### config.mk
export PLATFORM = asap7
export DESIGN_NAME = gnn_result_collector
export DESIGN_NICKNAME = d
export VERILOG_FILES = /design/src/rtl/gnn_pkg.sv /design/src/rtl/gnn_slot_reg.sv /design/src/rtl/gnn_result_collector.sv
export SDC_FILE = /design/constraint.sdc
export NUM_CORES = 1
export LEC_CHECK = 0
export ABC_CLOCK_PERIOD_IN_PS = 217
export BUFFER_PORTS_ARGS = -buffer_cell BUFx2_ASAP7_75t_R
export CAP_MARGIN = 0
export CORE_MARGIN = 1
export CORE_UTILIZATION = 47
export CORNER = BC
export CTS_BUF_LIST = BUFx8_ASAP7_75t_R
export CTS_CLUSTER_DIAMETER = 20
export DETAILED_ROUTE_END_ITERATION = 10
export MAX_ROUTING_LAYER = M5
export PLACE_DENSITY = 0.7
export SYNTH_ARGS = -nofsm -noshare
export SYNTH_HDL_FRONTEND = slang
export SYNTH_SLANG_ARGS = --single-unit
### constraint.sdc
# times in ps, capacitances in fF
create_clock -name clk -period 217 [get_ports clk]
set_input_delay 0 -clock clk [delete_from_list [all_inputs] [get_ports clk]]
set_output_delay 0 -clock clk [all_outputs]
set_load 2 [all_outputs]
### src/rtl/gnn_pkg.sv
// Shared types for the GNN result collector.
// Slot s = 2*node + out_idx.
package gnn_pkg;

  localparam int NUM_NODES = 4;
  localparam int NUM_OUTS  = 2;
  localparam int NUM_SLOTS = NUM_NODES * NUM_OUTS;

  typedef logic [2:0] slot_idx_t;

  typedef enum logic {
    COLLECT = 1'b0,
    STREAM  = 1'b1
  } coll_state_t;

endpackage

### src/rtl/gnn_slot_reg.sv
// One result slot: rise detect, data hold, valid bit.
// Flags an overflow for a rise it cannot accept.
module gnn_slot_reg #(
  parameter int W = 21
) (
  input  logic         clk,
  input  logic         rst_n,
  input  logic [W-1:0] d,
  input  logic         rdy,
  input  logic         collect,
  input  logic         kill,
  input  logic         clr,
  output logic [W-1:0] q,
  output logic         valid,
  output logic         cap,
  output logic         ovf
);

  logic rdy_q;
  logic rise;

  assign rise = rdy & ~rdy_q;
  assign cap  = rise & ~valid & collect & ~kill;
  assign ovf  = rise & (valid | ~collect);

  always_ff @(posedge clk or negedge rst_n) begin
    if (!rst_n) begin
      rdy_q <= 1'b0;
      valid <= 1'b0;
      q     <= '0;
    end else begin
      rdy_q <= rdy;
      if (clr) begin
        valid <= 1'b0;
      end else if (cap) begin
        valid <= 1'b1;
        q     <= d;
      end
    end
  end

endmodule

### src/rtl/gnn_result_collector.sv
// Collects eight GNN output words and streams them
// as one frame over valid/ready.
module gnn_result_collector
  import gnn_pkg::*;
#(
  parameter int OUT_WIDTH      = 21,
  parameter int TIMEOUT_CYCLES = 64
) (
  input  logic                                clk,
  input  logic                                rst_n,
  input  logic [NUM_SLOTS-1:0][OUT_WIDTH-1:0] res_data,
  input  logic [NUM_SLOTS-1:0]                res_ready,
  output logic [OUT_WIDTH-1:0]                m_data,
  output logic [2:0]                          m_slot,
  output logic                                m_last,
  output logic                                m_valid,
  input  logic                                m_ready,
  output logic                                frame_done,
  output logic                                overflow_err,
  output logic                                timeout_err,
  input  logic                                err_clr
);

  localparam int CNT_W = $clog2(TIMEOUT_CYCLES);

  coll_state_t state;
  logic [CNT_W-1:0] cnt;

  logic [NUM_SLOTS-1:0][OUT_WIDTH-1:0] slot_q;
  logic [NUM_SLOTS-1:0] valid;
  logic [NUM_SLOTS-1:0] cap;
  logic [NUM_SLOTS-1:0] ovf;

  logic collect;
  logic tmo;
  logic last_acc;
  logic clr;
  logic full;

  assign collect  = (state == COLLECT);
  assign tmo      = collect & (|valid) &
                    (cnt == CNT_W'(TIMEOUT_CYCLES - 1));
  assign last_acc = ~collect & m_valid & m_ready & m_last;
  assign clr      = tmo | last_acc;
  assign full     = &(valid | cap);

  assign m_data = m_valid ? slot_q[m_slot] : '0;

  for (genvar s = 0; s < NUM_SLOTS; s++) begin : g_slot
    gnn_slot_reg #(.W(OUT_WIDTH)) u_slot (
      .clk     (clk),
      .rst_n   (rst_n),
      .d       (res_data[s]),
      .rdy     (res_ready[s]),
      .collect (collect),
      .kill    (tmo),
      .clr     (clr),
      .q       (slot_q[s]),
      .valid   (valid[s]),
      .cap     (cap[s]),
      .ovf     (ovf[s])
    );
  end

  always_ff @(posedge clk or negedge rst_n) begin
    if (!rst_n) begin
      state      <= COLLECT;
      cnt        <= '0;
      m_valid    <= 1'b0;
      m_last     <= 1'b0;
      m_slot     <= '0;
      frame_done <= 1'b0;
    end else begin
      frame_done <= 1'b0;
      unique case (state)
        COLLECT: begin
          if (tmo || (|cap) || ~(|valid)) begin
            cnt <= '0;
          end else begin
            cnt <= cnt + CNT_W'(1);
          end
          if (full && !tmo) begin
            state   <= STREAM;
            m_valid <= 1'b1;
            m_slot  <= '0;
            m_last  <= 1'b0;
            cnt     <= '0;
          end
        end
        STREAM: begin
          if (m_valid && m_ready) begin
            if (m_last) begin
              state      <= COLLECT;
              m_valid    <= 1'b0;
              m_last     <= 1'b0;
              m_slot     <= '0;
              frame_done <= 1'b1;
            end else begin
              m_slot <= m_slot + 3'd1;
              m_last <= (m_slot == 3'd6);
            end
          end
        end
      endcase
    end
  end

  // Setting an error beats a same-cycle clear.
  always_ff @(posedge clk or negedge rst_n) begin
    if (!rst_n) begin
      overflow_err <= 1'b0;
      timeout_err  <= 1'b0;
    end else begin
      if (|ovf)         overflow_err <= 1'b1;
      else if (err_clr) overflow_err <= 1'b0;
      if (tmo)          timeout_err  <= 1'b1;
      else if (err_clr) timeout_err  <= 1'b0;
    end
  end

endmodule

==> impl_metrics.json, run 1 <==
{
  "ys_dominant_reg_cell": "DFFASRHQNx1",
  "number_of_routed_nets_with_antenna_violations": 0,
  "worst_setup_path_startpoint": "m_slot[0]$_DFFE_PN0P_",
  "failed_checks": "negative setup slack",
  "clock_tree_from_tritoncts": "built",
  "synth.largest_area_cell": "DFFASRHQNx1",
  "synthTopCellsByArea": "DFFASRHQNx1 (50%), AO21x1 (9.0%), NAND2x1 (8.3%)",
  "die_height_microns": 19.9,
  "rsz_0062_raised_after_global_routing": "yes",
  "period_needed_ps": 246,
  "post_synth_instance_area_sq_um": 150,
  "largest_net_degree_at_the_start_of_global_routing": 48,
  "synthArstFlopShare": 1.00,
  "swShare": 0.358,
  "fin_skew_ps": 4.44,
  "crit_arrival_ps": 246,
  "max_freq_mhz": 4060,
  "synth.yosys.seq_area_share": 0.502,
  "timing.reg2reg.worst_path_depth": 8,
  "final_layout_size_suffix_gt1_frac": 0.586,
  "cpPeakStageDelay_ps": 47,
  "io_buffers": 208,
  "power_frac_seq": 0.322,
  "filler_cell_count": 1274,
  "dpl.hpwl_mm": 2.79,
  "leakage_power_total_nw": 136,
  "flow.area_growth_from_synthesis_pct": 62.3,
  "netSwitchingPower_w": 0.00299,
  "cp_max_fo": 11,
  "worstHoldPathCells": 5,
  "combinationalPowerShare": 0.562,
  "final_ws_setup_ps": -29.1,
  "post-route-drc-count": 0,
  "diodes": 0,
  "vias_after_detailed_routing": 15600,
  "number_of_instances_in_the_synthesized_netlist": 1052,
  "rr_startpoint": "state$_DFF_PN0_",
  "slew_viol_final": 0,
  "power_density_nw_per_um2": 34300,
  "remaining_max_slew_budget_at_the_tightest_pin": 0.477,
  "cells_along_the_critical_path": "BUFx6f -> BUFx6f -> BUFx16f -> OA211x2 -> OR3x1 -> OA211x2 -> BUFx3",
  "drt-wirelength-per-cell_microns": 2.26,
  "detail_route.wirelength_mm": 5.30,
  "tightest_slew_ps": 167,
  "grt_pass1_vias": 12400,
  "gp_congestion": 0.623,
  "peakVddDrop_mv": 12.2,
  "reg_to_reg_end": "cnt[1]$_DFFE_PN0N_",
  "die_area_sq_um": 395,
  "rows": 65,
  "cts_buffers": 17,
  "cp_top_family": "buffers and inverters",
  "synth.lib_cells_used.distinct": 31,
  "hold_path.class": "in -> reg",
  "most-common-layout-cells": "BUFx2 (888), DFFASRHQNx1 (199), TIEHIx1 (199)",
  "ctsRootBufferMaster": "BUFx8",
  "grt.total_usage": 0.167,
  "timing.hold.worst.start": "res_data[126]",
  "starting_drt_drc_count": 534,
  "worst_setup_sp_type": "flop",
  "finalNetCount": 2385,
  "coreArea_sq_um": 313,
  "clk_latency_ps": 51,
  "status": "finished with violations",
  "firstDrtPassIters": 4,
  "cts.clk_slew.worst_paths_ps": 15,
  "power.total_w": 0.00836,
  "cap_viol_max_count": 0,
  "critical_path_depth": 7,
  "critPathRequiredTime_ps": 217,
  "crit_buf_inv": 4,
  "layout_commonest_cell": "BUFx2",
  "io_pins": 209,
  "initial_core_utilization": 0.480,
  "clkPwrFrac": 0.116,
  "endpoint_kind": "output port",
  "final-setup-viol-count": 38,
  "post-route-period-util": 1.13,
  "ys_seq_elements": 199,
  "internal_power_w": 0.00537,
  "worst_path_max_delay_cell": "DFFASRHQNx1",
  "die_x_microns": 19.9,
  "global_route_wire_length_before_repair_mm": 6.34,
  "drt-vias-per-instance": 6.62,
  "synth_warnings": 1,
  "place.detailed.instances": 1582,
  "setup.worst_path.class": "reg -> out",
  "clock_tree.htree_level_count": 4,
  "worst_hold_path.endpoint": "g_slot[6].u_slot.q[0]$_DFFE_PN0P_",
  "ff2ff_setup_slack_ps": -11,
  "cts_num_sinks": 199,
  "finalHoldViolCount": 0,
  "syn_avg_cell_area_sq_um": 0.143,
  "synth_largest_type_area_fraction": 0.502,
  "finish.cell_count_without_fillers": 2348,
  "cts_max_path_buffers": 2,
  "globalRoute.totalOverflow": 0
}
-- cell usage after synthesis (7+ instances only) --
library cell  number
NAND2x1          143
AND4x1             9
NOR2x1            43
AND2x2            43
INVx1            107
AO21x1           154
DFFASRHQNx1      199
OA21x2            96
BUFx2             70
OA211x2           91
AND3x1            24
OR3x1             26
AOI21x1            7
-- kinds of logic (layout without fill, tap and decap cells) --
logic type,count (synthesis),in the layout,synth area share
flops,199,199,0.502
simple gates,301,301,0.178
other cells,1,199,0.000291
compound gates,366,366,0.248
buf+inv,185,1153,0.0712
-- per-layer routing --
layer  wire length, microns  track usage  vias up  part of all wire
M1                        -            -     5652                 -
M2                     1500        0.290     8207              0.28
M3                     2820        0.272     1477              0.53
M4                      731       0.0314      215              0.14
M5                      253       0.0327        0             0.048
M6                        0            -        0                 0
M7                        0            -        -                 0
-- registers in the layout (all words and copies together) (netlist names) --
name	flops
cnt	6
m_slot	3
overflow_err	1
g_slot.u_slot.rdy_q	8
m_last	1
frame_done	1
timeout_err	1
g_slot.u_slot.q	168
state	1
g_slot.u_slot.valid	8
m_valid	1
-- cell type report --
class | count | area, sq um | share of cell area
clock buffers | 19 | 3.32 | 0.0136
clock inverters | 13 | 1.37 | 0.00562
inverters | 107 | 4.71 | 0.0193
multi-input cells | 667 | 64.4 | 0.264
flip-flops and latches | 199 | 75.4 | 0.309
well taps | 130 | 3.79 | 0.0156
tie cells | 199 | 8.70 | 0.0357
repair buffers | 1014 | 82.0 | 0.337
-- repair_timing --
item	in CTS	in global routing
endpoints found under the hold margin	230	181
setup endpoints to repair	73	117
hold buffers	327	373
gates cloned	8	13
resized for setup	45	48
pin swaps	10	34
setup buffers	7	6
-- power groups by stage --
stage / Clock [W] / Combinational (W) / Sequential (W)
after global routing: 0.00100 / 0.00483 / 0.00272
after global placement: 0 / 0.00383 / 0.00270
final: 0.000968 / 0.00470 / 0.00270
after detailed placement: 0 / 0.00386 / 0.00271
after CTS: 0.000967 / 0.00427 / 0.00267
after floorplan: 0 / 0.00309 / 0.00268
-- worst max-delay path by stage --
stage	end
after floorplan	cnt[1]$_DFFE_PN0N_
after global placement	g_slot[0].u_slot.q[13]$_DFFE_PN0P_
after detailed placement	g_slot[0].u_slot.q[20]$_DFFE_PN0P_
after CTS	m_data[17]
after global routing	m_data[12]
final	m_data[5]
-- through the flow --
stage | setup TNS [ps] | hold WS, ps | setup WS, ps | utilization | instance area (sq um)
4_1_cts | -630 | -32.8 | -30.5 | 0.679 | 212
6_report | -665 | 1.85 | -29.1 | 0.779 | 244
2_1_floorplan | -80.6 | -16.9 | -14.6 | - | 159
5_1_grt | -1029 | -0.470 | -37.3 | 0.779 | 244
3_5_place_dp | -27.8 | 3.51 | -3.68 | 0.576 | 180
3_3_place_gp | -4.59 | 3.45 | -1.06 | 0.576 | 180
-- worst min-delay path, stage by stage --
cell and delay [ps]:
BUFx2 11, BUFx2 12, BUFx2 12, BUFx2 13
OA21x2 16
Note: power is estimated with default switching activity, not from simulation.
==> inputs of run 2 (changes only) <==
CELL_PAD_IN_SITES_DETAIL_PLACEMENT = 0   (was default)
CELL_PAD_IN_SITES_GLOBAL_PLACEMENT = 1   (was default)
CORE_UTILIZATION = 42   (was 47)
PLACE_DENSITY = 0.77   (was 0.7)
==> impl_metrics.json, run 2 (synthesis gave the netlist of run 1 again) <==
{
  "status": "finished with violations",
  "failed_checks": "negative setup slack",
  "most-common-layout-cells": "BUFx2 (906), DFFASRHQNx1 (199), TIEHIx1 (199)",
  "rows": 69,
  "layout_commonest_cell": "BUFx2",
  "flow.area_growth_from_synthesis_pct": 60.3,
  "diodes": 0,
  "grt_pass1_vias": 12500,
  "rsz_0062_raised_after_global_routing": "yes",
  "remaining_max_slew_budget_at_the_tightest_pin": 0.707,
  "cts.clk_slew.worst_paths_ps": 16,
  "swShare": 0.352,
  "flip_flop_count_of_the_largest_register_after_layout": 168,
  "tightest_slew_ps": 93.7,
  "finalNetCount": 2378,
  "crit_arrival_ps": 248,
  "critPathRequiredTime_ps": 217,
  "cpPeakStageDelay_ps": 49,
  "leakage_power_total_nw": 130,
  "fin_skew_ps": 4.42,
  "cp_max_fo": 12,
  "final_layout_size_suffix_gt1_frac": 0.588,
  "slew_viol_final": 0,
  "clock_tree.htree_level_count": 4,
  "clk_latency_ps": 51,
  "vias_after_detailed_routing": 15000,
  "post-route-drc-count": 0,
  "cts_num_sinks": 199,
  "drt-wirelength-per-cell_microns": 2.09,
  "combinationalPowerShare": 0.555,
  "internal_power_w": 0.00534,
  "grt.total_usage": 0.151,
  "globalRoute.totalOverflow": 0,
  "global_route_wire_length_before_repair_mm": 6.42,
  "firstDrtPassIters": 4,
  "netSwitchingPower_w": 0.00291,
  "cts_max_path_buffers": 2,
  "final_ws_setup_ps": -31.3,
  "clkPwrFrac": 0.118,
  "wl_m4_microns": 531,
  "power_density_nw_per_um2": 34300,
  "initial_core_utilization": 0.428,
  "dpl.hpwl_mm": 2.95,
  "worst_path_max_delay_cell": "DFFASRHQNx1",
  "worst_setup_sp_type": "flop",
  "regMostFlops": "g_slot.u_slot.q",
  "drt-vias-per-instance": 6.40,
  "max_freq_mhz": 4030,
  "cap_viol_max_count": 0,
  "io_pins": 209,
  "setup.worst_path.class": "reg -> out",
  "cts_buffers": 17,
  "detail_route.wirelength_mm": 4.91,
  "die_height_microns": 20.9,
  "sum_of_m3_wire_segment_lengths_after_detailed_routing_mm": 2.59,
  "largest_net_degree_at_the_start_of_global_routing": 44,
  "power_frac_seq": 0.327,
  "peakVddDrop_mv": 9.99,
  "starting_drt_drc_count": 416,
  "gp_congestion": 0.643,
  "finalHoldViolCount": 0,
  "cells_along_the_critical_path": "BUFx6f -> BUFx6f -> NAND2x1 -> OA211x2 -> OR3x1 -> OA211x2 -> BUFx2",
  "wire_length_on_m2_mm": 1.61,
  "period_needed_ps": 248,
  "ctsRootBufferMaster": "BUFx8",
  "io_buffers": 208,
  "clock_tree_from_tritoncts": "built",
  "number_of_routed_nets_with_antenna_violations": 0,
  "die_x_microns": 20.9,
  "power.total_w": 0.00825,
  "topRoutingLayerUsed": "M5",
  "filler_cell_count": 1673,
  "timing.hold.ws_ps": 3.81,
  "reg_top3": "g_slot.u_slot.q x168, g_slot.u_slot.rdy_q x8, g_slot.u_slot.valid x8",
  "endpoint_kind": "output port",
  "post-route-period-util": 1.14,
  "final-setup-viol-count": 40,
  "hold_path.class": "in -> reg",
  "die_area_sq_um": 437,
  "coreArea_sq_um": 351
}
-- run 2: path summary, 6_finish.rpt --
check                                       from                                 end  slack (ps)  depth (start not counted)
setup reg to reg              cnt[3]$_DFFE_PN0N_                  cnt[4]$_DFFE_PN0N_          -8                          7
setup / recovery           m_slot[0]$_DFFE_PN0P_                           m_data[3]         -31                          7
hold / removal                           err_clr             timeout_err$_DFFE_PN0P_           4                          6
hold reg to reg              m_valid$_DFFE_PN0P_                 m_valid$_DFFE_PN0P_          41                          1
max in group asynchronous                  rst_n  g_slot[3].u_slot.q[20]$_DFFE_PN0P_         169                          5
min in group asynchronous                  rst_n    g_slot[4].u_slot.rdy_q$_DFF_PN0_           6                          5
-- run 2: metal layers --
metal / vias to the layer above / GRT usage
M3: 1087 / 0.244
M6: 0 / -
M7: - / -
M1: 5638 / -
M5: 0 / 0.0280
M4: 155 / 0.0291
M2: 8150 / 0.266
-- run 2: power groups by stage --
stage               Sequential, W  Clock, W  Combinational, W
floorplan                 0.00268         0           0.00309
global placement          0.00272         0           0.00390
detailed placement        0.00272         0           0.00393
CTS                       0.00268  0.000980           0.00433
global route              0.00272   0.00102           0.00475
finish                    0.00270  0.000977           0.00458
-- run 2: area by class of cell --
cell class                      instances  area, sq um  share of cell area
Clock buffer                           21         3.67              0.0153
Clock inverter                         11        0.875             0.00363
Inverter                              107         4.68              0.0194
Multi-Input combinational cell        667         65.0               0.270
Sequential cell                       199         75.4               0.313
Tap cell                              138         4.02              0.0167
Tie cell                              199         8.70              0.0362
Timing Repair Buffer                 1007         78.4               0.326
-- run 2: repair_timing --
action	CTS	global route
pin swaps	1	7
cloned	5	7
setup buffers	5	4
endpoints found under the hold margin	290	181
gates resized for setup	13	42
setup endpoints to repair	76	158
hold buffers	328	372
-- run 2: critical path: cells and delay by family, from the launching register on --
family,cells,cell delay [ps]
AOI/OAI and AO/OA,2,55
buffers and inverters,3,58
DFF,1,49
and+or+nand+nor,2,29
-- run 2: metrics by stage --
stage	instance area (sq um)	utilization	setup slack [ps]	std cells	setup TNS (ps)
after floorplan	159	-	-14.6	1250	-80.6
after global placement	181	0.514	-6.83	1596	-23.9
after detailed placement	181	0.514	-11.6	1596	-125
after CTS	211	0.601	-31.4	1966	-618
after global routing	241	0.686	-36.9	2349	-906
final	241	0.686	-31.3	2349	-623
==> inputs of run 3 (changes only) <==
SYNTH_HIERARCHICAL = 1   (was default)
SYNTH_MINIMUM_KEEP_SIZE = 0   (was default)
==> impl_metrics.json, run 3 <==
{
  "die_height_microns": 21.6,
  "ys_seq_elements": 199,
  "diodes": 0,
  "worstHoldPathCells": 6,
  "post-route-period-util": 1.29,
  "synthTopCellsByArea": "DFFASRHQNx1 (47%), AO21x2 (9.6%), AND3x1 (9.1%)",
  "reg_to_reg_end": "cnt[0]$_DFFE_PN0N_",
  "post-route-drc-count": 0,
  "flip_flop_count_of_the_largest_register_after_layout": 168,
  "initial_core_utilization": 0.424,
  "die_area_sq_um": 466,
  "cap_viol_max_count": 0,
  "vias_after_detailed_routing": 15400,
  "wire_length_on_m2_mm": 1.82,
  "critPathRequiredTime_ps": 256,
  "fin_skew_ps": 4.95,
  "rows": 72,
  "flow.area_growth_from_synthesis_pct": 50.7,
  "power.total_w": 0.00750,
  "hold_path.class": "in -> reg",
  "worst_hold_path.endpoint": "g_slot[1].u_slot/q[7]$_DFFE_PN0P_",
  "netSwitchingPower_w": 0.00244,
  "cts_buffers": 17,
  "final_core_utilization": 0.639,
  "post_synth_instance_area_sq_um": 161,
  "number_of_instances_in_the_synthesized_netlist": 1193,
  "swShare": 0.325,
  "grt_pass1_vias": 13400,
  "clock_tree.htree_level_count": 4,
  "period_needed_ps": 279,
  "remaining_max_slew_budget_at_the_tightest_pin": 0.651,
  "synth.yosys.seq_area_share": 0.468,
  "die_x_microns": 21.6,
  "clk_latency_ps": 52,
  "slew_viol_final": 0,
  "regMostFlops": "g_slot.u_slot/q",
  "status": "finished with violations",
  "ys_dominant_reg_cell": "DFFASRHQNx1",
  "max_freq_mhz": 3580,
  "peakVddDrop_mv": 7.93,
  "finalNetCount": 2396,
  "number_of_routed_nets_with_antenna_violations": 0,
  "finalHoldViolCount": 0,
  "synth.lib_cells_used.distinct": 27,
  "ff2ff_setup_slack_ps": -62,
  "setup.worst_path.class": "reg -> reg",
  "cts_num_sinks": 199,
  "sequential_cell_area_sq_um": 75.4,
  "rsz_0062_raised_after_global_routing": "yes",
  "leakage_power_total_nw": 143,
  "yosys.cell_count.top_type": "INVx1",
  "power_frac_seq": 0.326,
  "synth.cells.most_frequent": "INVx1 (212), DFFASRHQNx1 (199), AND3x1 (167), AO21x2 (152), AO21x1 (103)",
  "globalRoute.totalOverflow": 0,
  "internal_power_w": 0.00507,
  "filler_cell_count": 1931,
  "worst_setup_sp_type": "flop",
  "synth_largest_type_area_fraction": 0.468,
  "firstDrtPassIters": 5,
  "endpoint_kind": "flop",
  "cts.clk_slew.worst_paths_ps": 16,
  "drt-vias-per-instance": 6.50,
  "clock_tree_from_tritoncts": "built",
  "failed_checks": "negative setup slack",
  "syn_avg_cell_area_sq_um": 0.135,
  "cts_max_path_buffers": 2,
  "starting_drt_drc_count": 381,
  "combinationalPowerShare": 0.547,
  "sum_of_m3_wire_segment_lengths_after_detailed_routing_mm": 2.59,
  "coreArea_sq_um": 380,
  "timing.hold.worst.start": "res_data[28]",
  "area_of_the_multi_input_gates_sq_um": 67.5,
  "final-setup-viol-count": 209,
  "wl_m4_microns": 504,
  "synth.largest_area_cell": "DFFASRHQNx1",
  "gp_congestion": 0.647,
  "power_density_nw_per_um2": 30900,
  "rr_startpoint": "cnt[4]$_DFFE_PN0N_",
  "synthArstFlopShare": 1.00,
  "grt.total_usage": 0.160,
  "ctsRootBufferMaster": "BUFx8",
  "most-common-layout-cells": "BUFx2 (751), INVx1 (206), DFFASRHQNx1 (199), TIEHIx1 (199), AND3x1 (167)",
  "io_pins": 209,
  "timing.reg2reg.worst_path_depth": 11,
  "crit_arrival_ps": 319,
  "final_layout_size_suffix_gt1_frac": 0.593,
  "dpl.hpwl_mm": 3.22,
  "clkPwrFrac": 0.127,
  "reg_top3": "g_slot.u_slot/q x168, g_slot.u_slot/rdy_q x8, g_slot.u_slot/valid x8",
  "tightest_slew_ps": 112,
  "synth_warnings": 40,
  "drt-wirelength-per-cell_microns": 2.14,
  "layout_commonest_cell": "BUFx2",
  "final_ws_setup_ps": -62.4,
  "io_buffers": 208,
  "largest_net_degree_at_the_start_of_global_routing": 53,
  "detail_route.wirelength_mm": 5.08,
  "global_route_wire_length_before_repair_mm": 7.11,
  "cp_max_fo": 6
}
## run 3: timing repair
| action | CTS | global route |
|---|---|---|
| hold endpoints to repair | 271 | 177 |
| pin swaps | 8 | 12 |
| setup buffers | 18 | 4 |
| cloned | 22 | 1 |
| setup endpoints to repair | 203 | 209 |
| gates resized for setup | 113 | 8 |
| hold buffers | 362 | 202 |
## run 3: kinds of logic after synthesis
kind of cell | synth area share
buf+inv | 0.115
xor+xnor | 0.000996
simple gates | 0.188
compound gates | 0.225
other cells | 0.00244
flops | 0.468
## run 3: how the worst max path moves through the flow
stage          slack (ps)                                from  cells after the start                     to
6_report              -62                  cnt[4]$_DFFE_PN0N_                     11     cnt[0]$_DFFE_PN0N_
5_1_grt               -68                  cnt[4]$_DFFE_PN0N_                     11     cnt[1]$_DFFE_PN0N_
4_1_cts               -60                  cnt[4]$_DFFE_PN0N_                     11     cnt[0]$_DFFE_PN0N_
3_5_place_dp          -59                  cnt[4]$_DFFE_PN0N_                     11     cnt[0]$_DFFE_PN0N_
3_3_place_gp          -56  g_slot[1].u_slot/valid$_DFFE_PN0P_                     12  m_slot[2]$_DFFE_PN0P_
2_1_floorplan        -100                     state$_DFF_PN0_                     11     cnt[0]$_DFFE_PN0N_
## run 3: stage by stage
step / cells / hold slack [ps] / area [sq um] / setup slack [ps] / TNS [ps]
2_1_floorplan: 1383 / -16.9 / 170 / -100 / -12910
3_3_place_gp: 1734 / 3.22 / 189 / -55.8 / -6893
3_5_place_dp: 1734 / 3.27 / 189 / -58.9 / -7185
4_1_cts: 2168 / -31.5 / 227 / -60.3 / -9248
5_1_grt: 2373 / 1.38 / 243 / -67.8 / -10710
6_report: 2373 / 3.77 / 243 / -62.4 / -9641
## run 3: power groups by stage
| stage | Sequential, W | Clock (W) | Combinational [W] |
|---|---|---|---|
| 2_1_floorplan | 0.00249 | 0 | 0.00287 |
| 3_3_place_gp | 0.00247 | 0 | 0.00358 |
| 3_5_place_dp | 0.00248 | 0 | 0.00359 |
| 4_1_cts | 0.00244 | 0.000967 | 0.00398 |
| 5_1_grt | 0.00247 | 0.00101 | 0.00425 |
| 6_report | 0.00244 | 0.000956 | 0.00410 |
## run 3: final cells by class
| cell class | instances | share of cell area |
|---|---|---|
| tie | 199 | 0.0359 |
| clock inverter | 13 | 0.00559 |
| multi-input combinational | 693 | 0.278 |
| clock buffer | 19 | 0.0137 |
| sequential | 199 | 0.311 |
| timing repair buffer | 893 | 0.299 |
| inverter | 212 | 0.0392 |
| tap | 144 | 0.0173 |
| timing repair inverter | 1 | 0.000360 |
## run 3: layer usage
layer | vias to the layer above | global-route usage | part of all wire
M5 | 0 | 0.0294 | 0.032
M7 | - | - | 0
M4 | 145 | 0.0255 | 0.099
M6 | 0 | - | 0
M3 | 1136 | 0.254 | 0.51
M2 | 8348 | 0.292 | 0.36
M1 | 5786 | - | -
## run 3: worst max-delay path: stages (launching register included)
cell and delay (ps):
DFFASRHQNx1 44, OR4x1 28, OR4x1 30, OR2x6 26
INVx8 7, INVx1 5, AND2x2 16, OR4x1 23
OR5x1 26, OA21x2 18, AOI21x1 18, AND3x1 22
